===== src/rtl/div_unit.sv =====
// Multi-cycle RV32M DIV/DIVU/REM/REMU using 32-step restoring division; writes the result back via wen/waddr/wdata.
// Latency: 33 cycles from accept to the wen cycle; with DIV_UNIT_EARLY_OUT_EN, divide-by-zero and signed overflow finish 1 cycle after accept.
// Backpressure: in_ready is high only in IDLE with no flush; flush or reset_n cancels the operation in flight with no write-back.
module div_unit (
    input  logic        clk,
    input  logic        reset_n,
    input  logic        flush,
    input  logic        in_valid,
    output logic        in_ready,
    input  logic [1:0]  op,
    input  logic [4:0]  rd,
    input  logic [31:0] dividend,
    input  logic [31:0] divisor,
    output logic        busy,
    output logic        wen,
    output logic [4:0]  waddr,
    output logic [31:0] wdata
);
    typedef enum logic [1:0] {IDLE = 2'd0, CALC = 2'd1, DONE = 2'd2} state_t;

    state_t      state_q, state_d;
    logic [4:0]  cnt_q, cnt_d;
    logic [1:0]  op_q, op_d;
    logic [4:0]  rd_q, rd_d;
    logic        sd_q, sd_d, sv_q, sv_d;
    logic [31:0] dvs_q, dvs_d;
    logic [31:0] quo_q, quo_d;
    logic [31:0] rem_q, rem_d;
    logic [4:0]  waddr_q, waddr_d;
    logic [31:0] wdata_q, wdata_d;

    logic        signed_op;
    logic [31:0] abs_dvd, abs_dvs;
    logic [32:0] shifted;
    logic        ge;
    logic [31:0] rem_step, quo_step, q_fix, r_fix, result;

    assign in_ready = (state_q == IDLE) && !flush;
    assign busy     = (state_q != IDLE);
    assign wen      = (state_q == DONE) && !flush;
    assign waddr    = waddr_q;
    assign wdata    = wdata_q;

    // quo_q starts as the dividend magnitude and fills with quotient bits as its MSBs shift out
    always_comb begin
        signed_op = !op[0];
        abs_dvd   = (signed_op && dividend[31]) ? -dividend : dividend;
        abs_dvs   = (signed_op && divisor[31])  ? -divisor  : divisor;
        shifted   = {rem_q, quo_q[31]};
        ge        = (shifted >= {1'b0, dvs_q});
        rem_step  = ge ? 32'(shifted - {1'b0, dvs_q}) : shifted[31:0];
        quo_step  = {quo_q[30:0], ge};
        q_fix     = (!op_q[0] && (sd_q != sv_q) && (dvs_q != 32'd0)) ? -quo_step : quo_step;
        r_fix     = (!op_q[0] && sd_q) ? -rem_step : rem_step;
        result    = op_q[1] ? r_fix : q_fix;
    end

`ifdef DIV_UNIT_EARLY_OUT_EN
    logic        eo_hit;
    logic [31:0] eo_result;

    always_comb begin
        eo_hit    = (divisor == 32'd0) ||
                    (signed_op && dividend == 32'h8000_0000 && divisor == 32'hFFFF_FFFF);
        eo_result = (divisor == 32'd0) ? (op[1] ? dividend : 32'hFFFF_FFFF)
                                       : (op[1] ? 32'd0 : 32'h8000_0000);
    end
`endif

    always_comb begin
        state_d = state_q;
        cnt_d   = cnt_q;
        op_d    = op_q;
        rd_d    = rd_q;
        sd_d    = sd_q;
        sv_d    = sv_q;
        dvs_d   = dvs_q;
        quo_d   = quo_q;
        rem_d   = rem_q;
        waddr_d = waddr_q;
        wdata_d = wdata_q;
        if (flush) begin
            state_d = IDLE;
        end else begin
            case (state_q)
                IDLE: begin
                    if (in_valid && in_ready) begin
                        op_d    = op;
                        rd_d    = rd;
                        sd_d    = dividend[31];
                        sv_d    = divisor[31];
                        dvs_d   = abs_dvs;
                        quo_d   = abs_dvd;
                        rem_d   = 32'd0;
                        cnt_d   = 5'd0;
                        state_d = CALC;
`ifdef DIV_UNIT_EARLY_OUT_EN
                        if (eo_hit) begin
                            state_d = DONE;
                            waddr_d = rd;
                            wdata_d = eo_result;
                        end
`endif
                    end
                end
                CALC: begin
                    rem_d = rem_step;
                    quo_d = quo_step;
                    cnt_d = cnt_q + 5'd1;
                    if (cnt_q == 5'd31) begin
                        state_d = DONE;
                        waddr_d = rd_q;
                        wdata_d = result;
                    end
                end
                DONE:    state_d = IDLE;
                default: state_d = IDLE;
            endcase
        end
    end

    always_ff @(posedge clk or negedge reset_n) begin
        if (!reset_n) begin
            state_q <= IDLE;
            cnt_q   <= 5'd0;
            op_q    <= 2'd0;
            rd_q    <= 5'd0;
            sd_q    <= 1'b0;
            sv_q    <= 1'b0;
            dvs_q   <= 32'd0;
            quo_q   <= 32'd0;
            rem_q   <= 32'd0;
            waddr_q <= 5'd0;
            wdata_q <= 32'd0;
        end else begin
            state_q <= state_d;
            cnt_q   <= cnt_d;
            op_q    <= op_d;
            rd_q    <= rd_d;
            sd_q    <= sd_d;
            sv_q    <= sv_d;
            dvs_q   <= dvs_d;
            quo_q   <= quo_d;
            rem_q   <= rem_d;
            waddr_q <= waddr_d;
            wdata_q <= wdata_d;
        end
    end
endmodule


===== config.mk =====
export PLATFORM = ihp-sg13g2
export DESIGN_NAME = div_unit
export DESIGN_NICKNAME = d
export VERILOG_FILES = /design/src/rtl/div_unit.sv
export SDC_FILE = /design/constraint.sdc
export NUM_CORES = 1
export LEC_CHECK = 0
export ABC_AREA = 1
export BUFFER_PORTS_ARGS = -buffer_cell sg13g2_buf_1
export CAP_MARGIN = 20
export CORE_MARGIN = 20
export CORE_UTILIZATION = 42
export CTS_BUF_LIST = sg13g2_buf_8
export DETAILED_ROUTE_END_ITERATION = 6
export PLACE_DENSITY = 0.69
export SYNTH_ARGS = -nofsm -noshare
export SYNTH_HDL_FRONTEND = slang
export SYNTH_SLANG_ARGS = --single-unit

===== constraint.sdc =====
create_clock -name clk -period 3.68 [get_ports clk]
set_input_delay 0.184 -clock clk [delete_from_list [all_inputs] [get_ports clk]]
set_output_delay 0.184 -clock clk [all_outputs]
set_load 0.05 [all_outputs]

# --- Word-level counts from Yosys, hierarchy flattened ---
# Cells that the tools add are included.
classes:
  add_sub_neg: 6
  order_cmp: 1
  eq_ne: 7
  n_mux: 16
  n_bitwise: 1
  reduce_logical: 19
ops:
  columns: ["operator", "count"]
  rows:
  - ["two-way mux 32 bit", 8]
  - ["negation 32 bit", 4]
  - ["case mux 32 bit (2 select lines)", 2]
  - ["greater-or-equal comparator 33 x 32 -> 1 bit", 1]
  - ["nonzero test 32 bit", 1]
  - ["subtractor 32 bit", 1]
  - ["case mux 5 bit (2 select lines)", 1]
  - ["AND reduction 3 bit", 3]
  - ["logical AND 1 bit", 8]
  - ["two-way mux 2 bit", 3]
  - ["adder 5 x 1 -> 5 bit (second input constant)", 1]
  - ["== test 5 bit (second input constant)", 1]
  - ["two-way mux 5 bit", 1]
  - ["case mux 2 bit (2 select lines)", 1]
  - ["nonzero test 2 bit", 2]
  - ["zero test 1 bit", 3]
  - ["inequality test 3 x 2 -> 1 bit (second input constant)", 1]
  - ["inequality test 3 bit (second input constant)", 1]
  - ["== test 2 x 1 -> 1 bit (second input constant)", 1]
  - ["== test 2 bit (second input constant)", 1]
  - ["zero test 2 bit", 1]
  - ["inequality test 2 x 1 -> 1 bit (second input constant)", 1]
  - ["AND reduction 2 bit", 1]
  - ["inequality test 1 bit", 1]
  - ["NOT 1 bit", 1]
word_totals:
  regBits: 149
  out_inout_bits: 40
  word_cells: 61

# --- Longest topological paths before layout ---
# Gate-level depths: netlist of the first run.
depth:
  depth_word: 6
  ltp_mapped: 46
  depth_no_buf: 46

# --- Least setup slack after synthesis of the first run ---
# OpenSTA, ideal clock, no wires.
synth_timing:
  path_kind: "reg-to-reg"
  startpoint: "register dvs_q[0]"
  endpoint: "register wdata_q[31] (netlist: wdata[31])"
  arrival_ns: 3.416
  setup_slack_ns: 0.140
  path_stages_with_launch: 42
  n_path_buf: 1
  cell_sequence: "dfrbpq_1 inv_1 nor2_1 o21ai_1 nand2_1 nand2_2 nand2_2 nand2_2 nand3_1 nand2_2 nand3_1 nand2_2 nand2_1 nand2_2 nand2_2 nand2_2 nand3_1 nand2_2 [6 not listed] nand2_2 nand2_2 nand2_2 nand2_2 buf_8 o21ai_1 nor3_2 nand4_1 nor3_2 nand4_1 nor3_2 nand4_1 nor3_1 nand2_1 nand2_1 nor2_1 nand2b_1 a21oi_1"
synth_via:
  elab_chain_len: 5
synth_lines:
  columns: ["item", "line_no", "text"]
  rows:
  - ["from (decl)", "26", "logic [31:0] dvs_q, dvs_d;"]
  - ["from (signal assigned)", "142", "dvs_q <= dvs_d;"]
  - ["subtractor 32 bit / greater-or-equal comparator 33 x 32 -> 1 bit (equally long branches)", "51, 50", null]
  - ["two-way mux 32 bit", "51", "rem_step = ge ? 32'(shifted - {1'b0, dvs_q}) : shifted[31:0];"]
  - ["negation 32 bit", "54", "r_fix = (!op_q[0] && sd_q) ? -rem_step : rem_step;"]
  - ["two-way mux 32 bit", "54", null]
  - ["two-way mux 32 bit *", "55", "result = op_q[1] ? r_fix : q_fix;"]
  - ["to (signal assigned)", "146", "wdata_q <= wdata_d;"]
  - ["to (decl)", "30", "logic [31:0] wdata_q, wdata_d;"]
# Every way passes the cells marked *; elsewhere a longest branch is shown, timed or not.
# A chain may end at the register's enable or synchronous reset.

# --- Worst setup path in the final report of the first run ---
layout_timing:
  startpoint: "register dvs_q[1]"
  endpoint: "register wdata_q[8] (netlist: wdata[8])"
# The elaborated chain is that of the path after synthesis.

==> impl_summary.md, run 1 <==
Detailed routing
The count of nets left with antenna violations once routing finished came out at 0. The post-route DRC violation count is 0. The routed length on Metal3 is between 15000 and 20000 um. The Metal2 layer wirelength in the final routing is 23000 um. The iteration count of the initial detailed-routing pass is 5. The routed length per instance is roughly 23 um. After detailed routing, the number of vias per cell comes to 5.91. The via count is 11.0k. The final wirelength is 43200 um. The violation count after the first detailed-route iteration is 713.

In the detailed route, the total length drawn on Metal4 is 2370 um.

Critical path
The logic depth of the worst register-to-register path is 52. STA classifies the critical path endpoint as a flop. The number of buffers and inverters on the critical path is 17. The timing endpoint of the critical path is wdata[8]$_DFFE_PN0P_. The logic depth of the worst setup path including buffers is 52. The most prevalent standard cell on the critical path is nand2_2.

STA classifies the critical path startpoint as a flop. The master of the slowest instance on the critical path is dfrbpq_2. The critical path class is flop to flop. The capture point of the worst reg-to-reg path is wdata[8]$_DFFE_PN0P_. For the worst setup path, the data arrival time is 4020 ps. The family with the most delay on the worst path is simple AND/OR/NAND/NOR gates.

Of all nets on the critical path, the largest fanout is 7. The peak per-stage delay on the critical path is 200 ps. The internal reg-to-reg setup slack is -160 ps. The critical path starts at dvs_q[1]$_DFFE_PN0P_. The startpoint identified for the worst register-to-register timing path is dvs_q[1]$_DFFE_PN0P_. STA puts the critical path data required time at around 3900 ps.

Yosys
The portion of the post-synthesis area used by sequential elements is 38.9%. The synthesized netlist devotes about a quarter of its cell area to simple gates. In this run the mean area of a mapped cell was 12.6 um^2.

The gate count after technology mapping is 1492. The number of nets in the synthesized netlist is 1567. The combinational family with the most area after synthesis is simple AND/OR/NAND/NOR gates.

Summing the areas of all compound-gate instances in the mapped netlist gives 19.3% of the synthesized area. The synthesized netlist contains 30 unique library cells. The parity-gate share of the synthesized area counting xor and xnor cells is 6.73%.

The mapped netlist covers 18800 um^2. The share of cell area taken by muxes after synthesis is 1.16%. The synthesized design contains between 100 and 150 register bits. For this run, the number of Yosys warnings is 1.

CTS
In this run the number of H-tree levels came out at 5. In this run, CTS created clock tree buffers numbering approximately 50. TritonCTS built the clock tree. Counting along the longest clock path gives a buffer depth of 3.

After clock tree synthesis, the clock-pin slew on the worst setup and hold paths is 30 ps. CTS placed an instance of buf_8 at the clock tree root. The insertion delay to the later sink of the worst-skew pair is 310 ps.

The clock drives 149 sinks. In this run, post-CTS hold repair placed 0 buffers.

STA
Setup repair after global routing could not meet its margin everywhere. The number of max-fanout violations in the final report is 1. The portion of the clock cycle consumed by the worst path in the final layout is 104%.

The count of final max-slew check failures is 0. The smallest clock period supported by the final layout is computed as 3840 ps. The transition time of the tightest slew-check pin is 733 ps. Headroom to the max-slew limit came out at 70.8%. The count of final setup violators is 11. The number of endpoints with negative hold slack in the final report is 0. The final worst clock skew is 10.2 ps. In the post-route analysis, the smallest setup slack over all paths is -162 ps. The upper clock frequency limit is 0.260 GHz.

Status
The final reports fail on max-fanout violations, negative setup slack. The run finished, with violations left.

Floorplan
The flow inserted 0 tap cells. The height of the die is 251 um. The horizontal die dimension is 251 um.

The I/O pin count is 115. The initialized floorplan defines 55 standard-cell rows. The area of the die is 63200 um^2. For this configuration, the core starts out at a cell density of 42.7%. After floorplanning, the core was sized to cover around 44000 um^2.

Job
The total of max-cap violations is 0.

Placed design
The placer's final routability congestion estimate is 0.504. The HPWL after detailed placement is 33300 um. The count of input and output buffers is between 100 and 150.

The worst slack after detailed placement is -78.9 ps.

Power and ir drop
The worst-case IR drop observed on VDD is 8780 uV. The static leakage is about 1400 nW. For this design the ratio of total power to cell area is 314 nW/um^2.

Worst hold path
The worst hold path belongs to the class primary input to flop. The worst hold path begins at rd[1].

Final layout
The repair_antennas step left the layout with diodes totalling 0. The area added between synthesis and finish is 19.4%. The final standard cell utilization of the core is 51.0%. The library cell used most frequently in the layout, excluding fill and tap cells, is buf_1. The layout net count is roughly 1.9k. The share of post-route cells with drive strength above 1 is 6.90%.

After filler insertion, the fill cell instance count of the layout stands at 2678. The library cells used most frequently in the layout, excluding fill and tap cells, are buf_1, inv_1, nand2_1.

Global routing
The first global-routing pass estimated 66000 um of wire. Global routing consumed, over all layers together, 8.82% of the routing resources. Entering global routing, the biggest net connects 17 pins. The remaining global-route overflow is 0.

The number of antenna violations at the first check in global routing is 0. The via count of the first global-routing pass is approximately 11k.
-- how the worst min path moves through the flow --
stage,to,cells after the start
floorplan,cnt_q[4]$_DFFE_PN0P_,2
global placement,cnt_q[4]$_DFFE_PN0P_,2
detailed placement,rem_q[10]$_DFFE_PN0P_,2
CTS,rd_q[4]$_DFFE_PN0P_,2
global route,rd_q[3]$_DFFE_PN0P_,2
finish,rd_q[1]$_DFFE_PN0P_,2
-- cell usage after synthesis --
cell type,number,share of area (%)
o21ai_1,165,8.0
inv_1,191,5.5
a21o_1,10,0.68
nor2b_2,1,0.068
dfrbpq_1,149,39
inv_4,1,0.058
nor2b_1,21,1.0
nand2_2,17,0.99
nand4_1,7,0.41
or3_1,1,0.068
nand2b_1,22,1.1
nand3_1,75,3.6
nand2_1,212,8.2
nand3b_1,10,0.68
and2_1,1,0.048
buf_8,1,0.13
xnor2_1,60,4.6
buf_1,63,2.4
xor2_1,27,2.1
nor4_1,13,0.75
nor2_2,1,0.058
and3_1,4,0.27
nor2_1,193,7.5
a21oi_1,191,9.2
buf_2,1,0.048
or2_1,1,0.048
a22oi_1,24,1.4
mux2_1,12,1.2
nor3_2,3,0.26
nor3_1,15,0.73
-- metrics by stage --
stage | area [um^2] | std cells | TNS, ps | hold slack (ps) | total power, mW
2_1_floorplan | 18800 | 1492 | 0 | 261 | 4.45
5_1_grt | 22400 | 1854 | -7110 | 33.1 | 7.46
3_5_place_dp | 20300 | 1696 | -441 | 283 | 5.19
6_report | 22400 | 1854 | -661 | 80.5 | 7.04
3_3_place_gp | 20300 | 1696 | 0 | 272 | 5.13
4_1_cts | 22000 | 1817 | 0 | 57.2 | 6.84
-- metal layers --
metal | global-route usage, % | vias to the layer above | part of all wire (%)
Metal1 | - | 5724 | -
Metal2 | 22.3 | 4870 | 53
Metal3 | 13.4 | 357 | 41
Metal4 | 0.472 | 6 | 5.5
Metal5 | 0 | - | 0.012
-- repair_timing --
action	4_1_cts	5_1_grt
endpoints found under the setup margin	13	26
pin swaps	5	29
setup buffers	61	56
gates resized for setup	8	47
-- cells by family (layout without fill, tap and decap cells) --
logic type,after synthesis,count (layout)
muxes,12,12
xor gates and xnor gates,87,87
DFF,149,149
AOI/OAI and AO/OA,390,390
and+or+nand+nor,597,597
buffers and inverters,257,619
-- power by group --
group | internal [mW] | total [mW] | switching [mW]
combinational | 1.07 | 2.76 | 1.69
sequential | 2.58 | 2.76 | 0.183
clock | 0.982 | 1.51 | 0.530
-- flip-flops by register name, indices dropped and copies added (netlist names) --
name,count
cnt_q,5
dvs_q,32
op_q,2
quo_q,32
rd_q,5
rem_q,32
sd_q,1
state_q,2
sv_q,1
waddr,5
wdata,32
-- cell type report --
cell class,count,area [um^2],share of cell area (%)
clock buffers,49,1160,5.16
clock inverters,11,59.9,0.267
inverters,192,1060,4.73
multi-input cells,1086,10100,45.1
flip-flops and latches,149,7300,32.6
repair buffers,367,2710,12.1
-- worst register-to-register path, delay by kind of cell (launching register included) --
family | cells | stage delay [ps]
AO/OA/AOI/OAI | 3 | 300
XOR/XNOR | 1 | 110
AND/OR/NAND/NOR | 31 | 1930
flip-flops | 1 | 200
buffers and inverters | 17 | 1220
Power figures use the tool's default switching activity.
==> run 2, diff against run 1 <==
--- a/config.mk
+++ b/config.mk
@@ -12,7 +12,7 @@
 export CORE_UTILIZATION = 42
 export CTS_BUF_LIST = sg13g2_buf_8
 export DETAILED_ROUTE_END_ITERATION = 6
-export PLACE_DENSITY = 0.69
+export PLACE_DENSITY = 0.67
 export SYNTH_ARGS = -nofsm -noshare
 export SYNTH_HDL_FRONTEND = slang
 export SYNTH_SLANG_ARGS = --single-unit
==> constraint.sdc (replaced) <==
create_clock -name clk -period 4.4 [get_ports clk]
set_input_delay 0.22 -clock clk [delete_from_list [all_inputs] [get_ports clk]]
set_output_delay 0.22 -clock clk [all_outputs]
set_load 0.05 [all_outputs]
==> impl_summary.md, run 2 (same netlist as run 1, synthesis figures left out) <==
Status
The flow ran to the end, but the final reports show violations. The final reports fail on max-fanout violations.

STA
The count of final max-slew check failures is 0. After layout, the worst path uses a little over nine tenths of the clock period. The number of endpoints with negative hold slack in the final report came to 0. The upper clock frequency limit is 0.241 GHz. The final setup TNS is 0 ps.

In this run the tightest slew margin relative to its limit is 79.2%. The transition time of the tightest slew-check pin is 521 ps. Clock skew on the completed layout was measured at just under 6 ps. The count of final setup violators is 0. The final hold slack is 111 ps. Subtracting the final worst setup slack from the clock period gives 4160 ps. The number of max-fanout violations in the final report is 1.

Placed design
The placed standard-cell area is 19900 um^2. The HPWL after detailed placement is about 34000 um. Routability-driven placement finished with a final weighted congestion of 0.505. In this run, placement finished with an instance count of 1648. Buffers placed on the I/O ports in this run total 114.

Final layout
After the last flow step, the layout net total stands at around 1.8k. After routing the design area is 21600 um^2. The count of cells in the finished layout, fillers not included, comes to 1764.

Cells with a size suffix above 1 make up under 10% of the layout. Summing all flip-flop and latch instances after layout gives 7300 um^2. Summing all multi-input logic gate instances after layout gives about 10000 um^2. The number of fillers in the final layout is 2702. The antenna diode count is 0. The area added between synthesis and finish is 15.2%.

The library cell used most frequently in the layout, excluding fill and tap cells, is buf_1. In the layout the commonest cells are buf_1, nand2_1, inv_1. Cells fill 49.2% of the core in the end.

Global routing
The remaining global-route overflow is 0. The pin count of the biggest net entering global routing is 17. The number of antenna violations at the first check in global routing was 0. Global routing used 8.75% of the available tracks. The via count of the first global-routing pass came to 10.2k.

The first global-routing pass estimated 65400 um of wire.

CTS
The maximum root-to-sink buffer count is 3. In this run the clock root is driven by a buf_8. The H-tree generated during clock tree synthesis spans 5 levels.

The clock sink count is 149. TritonCTS built the clock tree. The clock transition at the registers of the reported paths is 30 ps. Clock latency on the worst-skew pair, taken at its later pin, is 310 ps. The total of hold buffers inserted after clock tree synthesis is 0. The number of buffers added by the clock tree synthesis step is 49.

Power and ir drop
IR analysis of the VDD net gives a maximum drop of 9400 uV. Summed over all cells, the static leakage comes to between 1000 and 1500 nW. The clock network is responsible for 22.5% of the overall power. Cell internal power was estimated by the tool at 3.73 mW. Sequential cells burn 41.1% of the power. For this design the total switching power over the nets is 1.91 mW. The part of the power in combinational logic is a little over a third.

The switching power share of the total is 33.9%. The power density relative to cell area is 261 nW/um^2.

Critical path
The most prevalent standard cell on the critical path is nand2_2. The critical path class is flop to flop. The critical path required time is 4580 ps. The signal arrival time at the worst endpoint is 4340 ps. In this run the worst path has a maximum fanout of 8. The peak per-stage delay on the critical path is roughly 260 ps.

On the critical path, the stage with the largest delay is an instance of nand4_1. The worst setup path is captured at a flop. The launching element type of the critical path is a flop.

Floorplan
The initial core utilization is ~43%. The horizontal die dimension is ~250 um. The floorplan has 55 rows. The height of the die is 251 um. For this design the top-level I/O count stands at 115.

Across the placement rows, the number of tap cells is 0. The area of the die is 63200 um^2. The total area inside the core boundary comes to 43900 um^2.

Detailed routing
The routed design has 42600 um of wire. The Metal2 layer wirelength in the final routing is 23100 um. The iteration count of the initial detailed-routing pass is 5. The post-route DRC violation count is 0. The violation count after the first detailed-route iteration is about 530. In this run the remaining antenna-violating nets after routing total 0. After detailed routing, the average wire length per cell comes to about 24 um.

Dividing the detail-routed via count by the number of cells gives between 6 and 7. Wire segments on Metal3 add up to between 15000 and 20000 um in the final route. The detailed router placed 10.7k vias in this run.

After detailed routing, the Metal4 layer carries 1760 um of wire.

Job
The tool flagged a number of max-cap violations equal to 0.

Worst hold path
The worst hold path belongs to the class primary input to flop.
==> run 2: changes by cell type in the layout (fill, tap and decap cells not counted), sizes merged <==
cell  change
buf      -90
==> run 2: cell type report <==
type                    instances  area share, %
clock buffers                  49           5.35
clock inverters                11          0.277
inverters                     192           4.87
multi-input cells            1086           46.3
flip-flops and latches        149           33.8
repair buffers                277           9.46
==> run 2: worst paths after layout <==
check,from,slack [ps],end,cells past startpoint
setup / recovery,dvs_q[1]$_DFFE_PN0P_,240,wdata[30]$_DFFE_PN0P_,44
hold / removal,rd[2],110,rd_q[2]$_DFFE_PN0P_,2
setup reg to reg,dvs_q[1]$_DFFE_PN0P_,240,wdata[30]$_DFFE_PN0P_,44
hold reg to reg,wdata[10]$_DFFE_PN0P_,290,wdata[10]$_DFFE_PN0P_,2
max in group asynchronous,reset_n,3000,wdata[8]$_DFFE_PN0P_,5
min in group asynchronous,reset_n,330,dvs_q[11]$_DFFE_PN0P_,1
==> run 2: metrics by stage <==
stage               setup slack (ps)  total power, mW
floorplan                        860             3.72
global placement                 236             4.20
detailed placement              83.1             4.24
CTS                             76.0             5.52
global route                    -122             5.98
finish                           244             5.65
==> run 2: timing repair <==
item                                    in CTS  in global routing
gates resized for setup                      0                 22
endpoints found under the setup margin       0                 16
setup buffers                                0                 56
==> run 2: power groups by stage <==
| stage | clock network, mW | registers (mW) | logic, mW |
|---|---|---|---|
| 6_report | 1.27 | 2.32 | 2.06 |
| 5_1_grt | 1.34 | 2.34 | 2.30 |
| 4_1_cts | 1.28 | 2.32 | 1.92 |
| 3_5_place_dp | 0 | 2.33 | 1.91 |
| 3_3_place_gp | 0 | 2.32 | 1.88 |
| 2_1_floorplan | 0 | 2.28 | 1.45 |
==> run 2: metal layers <==
metal / track usage [%] / share of wire [%]
Metal2: 22.2 / 54
Metal5: 0 / 0.026
Metal4: 0.180 / 4.1
Metal3: 13.5 / 42
==> run 2: worst max-delay path, delay by kind of cell (launching register included) <==
| family | cells | cell delay (ps) |
|---|---|---|
| AOI/OAI and AO/OA | 3 | 290 |
| buffers and inverters | 6 | 610 |
| and+or+nand+nor | 35 | 2930 |
| DFF | 1 | 190 |
==> run 3, diff against run 2 <==
--- a/config.mk
+++ b/config.mk
@@ -12,7 +12,8 @@
 export CORE_UTILIZATION = 42
 export CTS_BUF_LIST = sg13g2_buf_8
 export DETAILED_ROUTE_END_ITERATION = 6
-export PLACE_DENSITY = 0.67
+export PLACE_DENSITY = 0.63
+export SETUP_SLACK_MARGIN = 0.3
 export SYNTH_ARGS = -nofsm -noshare
 export SYNTH_HDL_FRONTEND = slang
 export SYNTH_SLANG_ARGS = --single-unit
==> impl_summary.md, run 3 (same netlist as run 1, synthesis figures left out) <==
Final layout
Counting the fill cells in the layout gives around 2.7k. The multi-input combinational cells in the finished layout cover a total of 10100 um^2. The area added between synthesis and finish is 16.2%.

After the last flow step, the layout net total stands at 1843. Measured on the finished design, the core utilization comes to 49.7%. The area used by sequential logic in the layout is 7300 um^2.

The share of post-route cells with drive strength above 1 is 6.70%. The library cell used most frequently in the layout, excluding fill and tap cells, is buf_1. The library cells used most frequently in the layout, excluding fill and tap cells, are buf_1, inv_1, nand2_1. The antenna diode count is 0.

Critical path
The beginning of the worst register-to-register path is dvs_q[1]$_DFFE_PN0P_. The master of the slowest instance on the critical path is dfrbpq_2. The peak per-stage delay on the critical path is 200 ps. The most prevalent standard cell on the critical path is nand2_2. STA puts the critical path data required time at between 4000 and 5000 ps. Along the worst path, the maximum fanout reaches 6.

The critical path contains buffers and inverters numbering 4 combined. The worst setup path startpoint is dvs_q[1]$_DFFE_PN0P_. The family with the most delay on the worst path is simple AND/OR/NAND/NOR gates.

The worst setup path is launched from a flop. The critical path class is flop to flop. STA puts the critical path data arrival time at just over 4000 ps. STA classifies the critical path endpoint as a flop.

Floorplan
The die is 251 um tall. The row count is 55. Once the floorplan was initialized, standard cells occupied between 40% and 50% of the core. For this floorplan the total number of well-tap instances is 0. The area of the die is 63200 um^2. The core area is 43900 um^2. 115 I/O pins were placed. The horizontal die dimension is between 200 and 300 um.

STA
Measured against its own limit, the worst slew margin works out to 76.6%. Setup repair after global routing could not meet its margin everywhere. The final worst clock skew is 7.35 ps. The number of max-fanout violations in the final report is 1. At the pin with the least slew margin, the transition time is 587 ps.

Once routing completed, OpenROAD measured the worst setup slack at 453 ps. Static timing analysis puts the maximum clock frequency at 0.253 GHz. The portion of the clock cycle consumed by the worst path in the final layout is about 90%.

Setup total negative slack on the finished layout was measured at 0 ps. The final hold slack is 115 ps. The number of endpoints with negative hold slack in the final report was 0.

The count of final setup violators is 0. The count of final max-slew check failures is 0. The final critical-path required period is 3950 ps.

CTS
TritonCTS created 49 clock buffers. The clock transition at the registers of the reported paths is 30 ps. The maximum root-to-sink buffer count is 3. The root buffer selected by CTS is buf_8.

Clock latency on the worst-skew pair, taken at its later pin, is 310 ps. TritonCTS built the clock tree. The tree built by TritonCTS fans out to 149 sinks. CTS built an H-tree with a depth of 5.

Global routing
The total track usage is ~8.5%. Global routing finished with a remaining overflow of 0. The via count of the first global-routing pass came to 10.2k. The wire length of the first global-routing pass is 63100 um. Global routing used 21.3% of the available Metal2 tracks. The most used routing layer is Metal2. The number of antenna violations at the first check in global routing was 0.

The Metal3 demand-to-capacity share in global routing is between 10% and 20%. Entering global routing, the biggest net connects 17 pins. Global routing consumed, on the Metal4 layer, 0.0416% of the routing resources.

Placed design
Before CTS, the worst setup slack after placement is 68.8 ps. Once detailed placement completed, the half-perimeter wirelength came to 32700 um. At the end of routability-driven placement, the weighted congestion stood at 0.495.

Input and output buffers added on the ports amount to 114.

Detailed routing
The via count is 10.5k. The final wirelength is a little over 40000 um. The average vias per placed instance is 5.92. The post-route DRC violation count is 0. The pre-antenna-repair detailed-routing pass consisted of 4 iterations.

The routed length per instance is 23.3 um. In this run the remaining antenna-violating nets after routing total 0. The violation count after the first detailed-route iteration is roughly 480.

Power and ir drop
The largest vdd supply drop is 5230 uV. In this run the static leakage power is 1470 nW. The power density relative to cell area is approximately 260 nW/um^2.

Worst hold path
The class of the most critical hold timing path is primary input to flop. In this run the most critical hold path is launched from rd[1].

Status
The flow ran to the end, but the final reports show violations. The final reports fail on max-fanout violations.

Job
The total of max-cap violations is 0.
==> run 3: cell count changes in the layout (fill, tap and decap cells not counted), moves of 2 or more <==
cell / previous run / this run
a21oi_1: 187 / 182
buf_2: 2 / 7
inv_2: 1 / 3
buf_1: 272 / 280
nand2_1: 207 / 198
a21oi_2: 4 / 9
nand2_2: 22 / 31
inv_1: 201 / 199
==> run 3: final timing paths <==
| check | cells after the start | slack [ps] | to |
|---|---|---|---|
| max | 42 | 450 | wdata[25]$_DFFE_PN0P_ |
| min | 2 | 110 | rd_q[1]$_DFFE_PN0P_ |
| max reg2reg | 42 | 450 | wdata[25]$_DFFE_PN0P_ |
| min reg2reg | 2 | 290 | wdata[12]$_DFFE_PN0P_ |
| max in group asynchronous | 6 | 2970 | waddr[3]$_DFFE_PN0P_ |
| min in group asynchronous | 1 | 230 | dvs_q[7]$_DFFE_PN0P_ |
==> run 3: worst reg2reg max path: cells and delay by family, from the launching register on <==
| kind | cells | stage delay, ps |
|---|---|---|
| flops | 1 | 200 |
| simple gates | 35 | 2930 |
| compound gates | 3 | 340 |
| buf+inv | 4 | 360 |
==> run 3: stage by stage <==
step / std cells / cell area [um^2] / power (mW)
floorplan: 1492 / 18800 / 3.72
global placement: 1651 / 19900 / 4.20
detailed placement: 1651 / 19900 / 4.22
CTS: 1716 / 21200 / 5.51
global route: 1777 / 21800 / 6.04
finish: 1777 / 21800 / 5.71
==> run 3: where the power goes <==
| part | internal (mW) | switching, mW |
|---|---|---|
| sequential | 2.16 | 0.157 |
| combinational | 0.797 | 1.32 |
| clock | 0.822 | 0.449 |
==> run 3: repair_timing <==
action                     in CTS  in global routing
gates resized for setup         2                 45
pin swaps                       5                 31
setup endpoints to repair      14                 19
hold buffers                    0                  0
hold endpoints to repair        0                  0
setup buffers                   5                 61
==> run 3: area by class of cell <==
class / instances / share of cell area (%)
Multi-Input combinational cell: 1086 / 46.2
Clock inverter: 11 / 0.275
Inverter: 192 / 4.84
Sequential cell: 149 / 33.5
Clock buffer: 49 / 5.30
Timing Repair Buffer: 290 / 9.90
==> run 3: metal layers <==
metal   vias up  wire length (um)
Metal1     5546                 -
Metal2     4721             22800
Metal3      244             17200
Metal4        0              1420
Metal5        -                 0
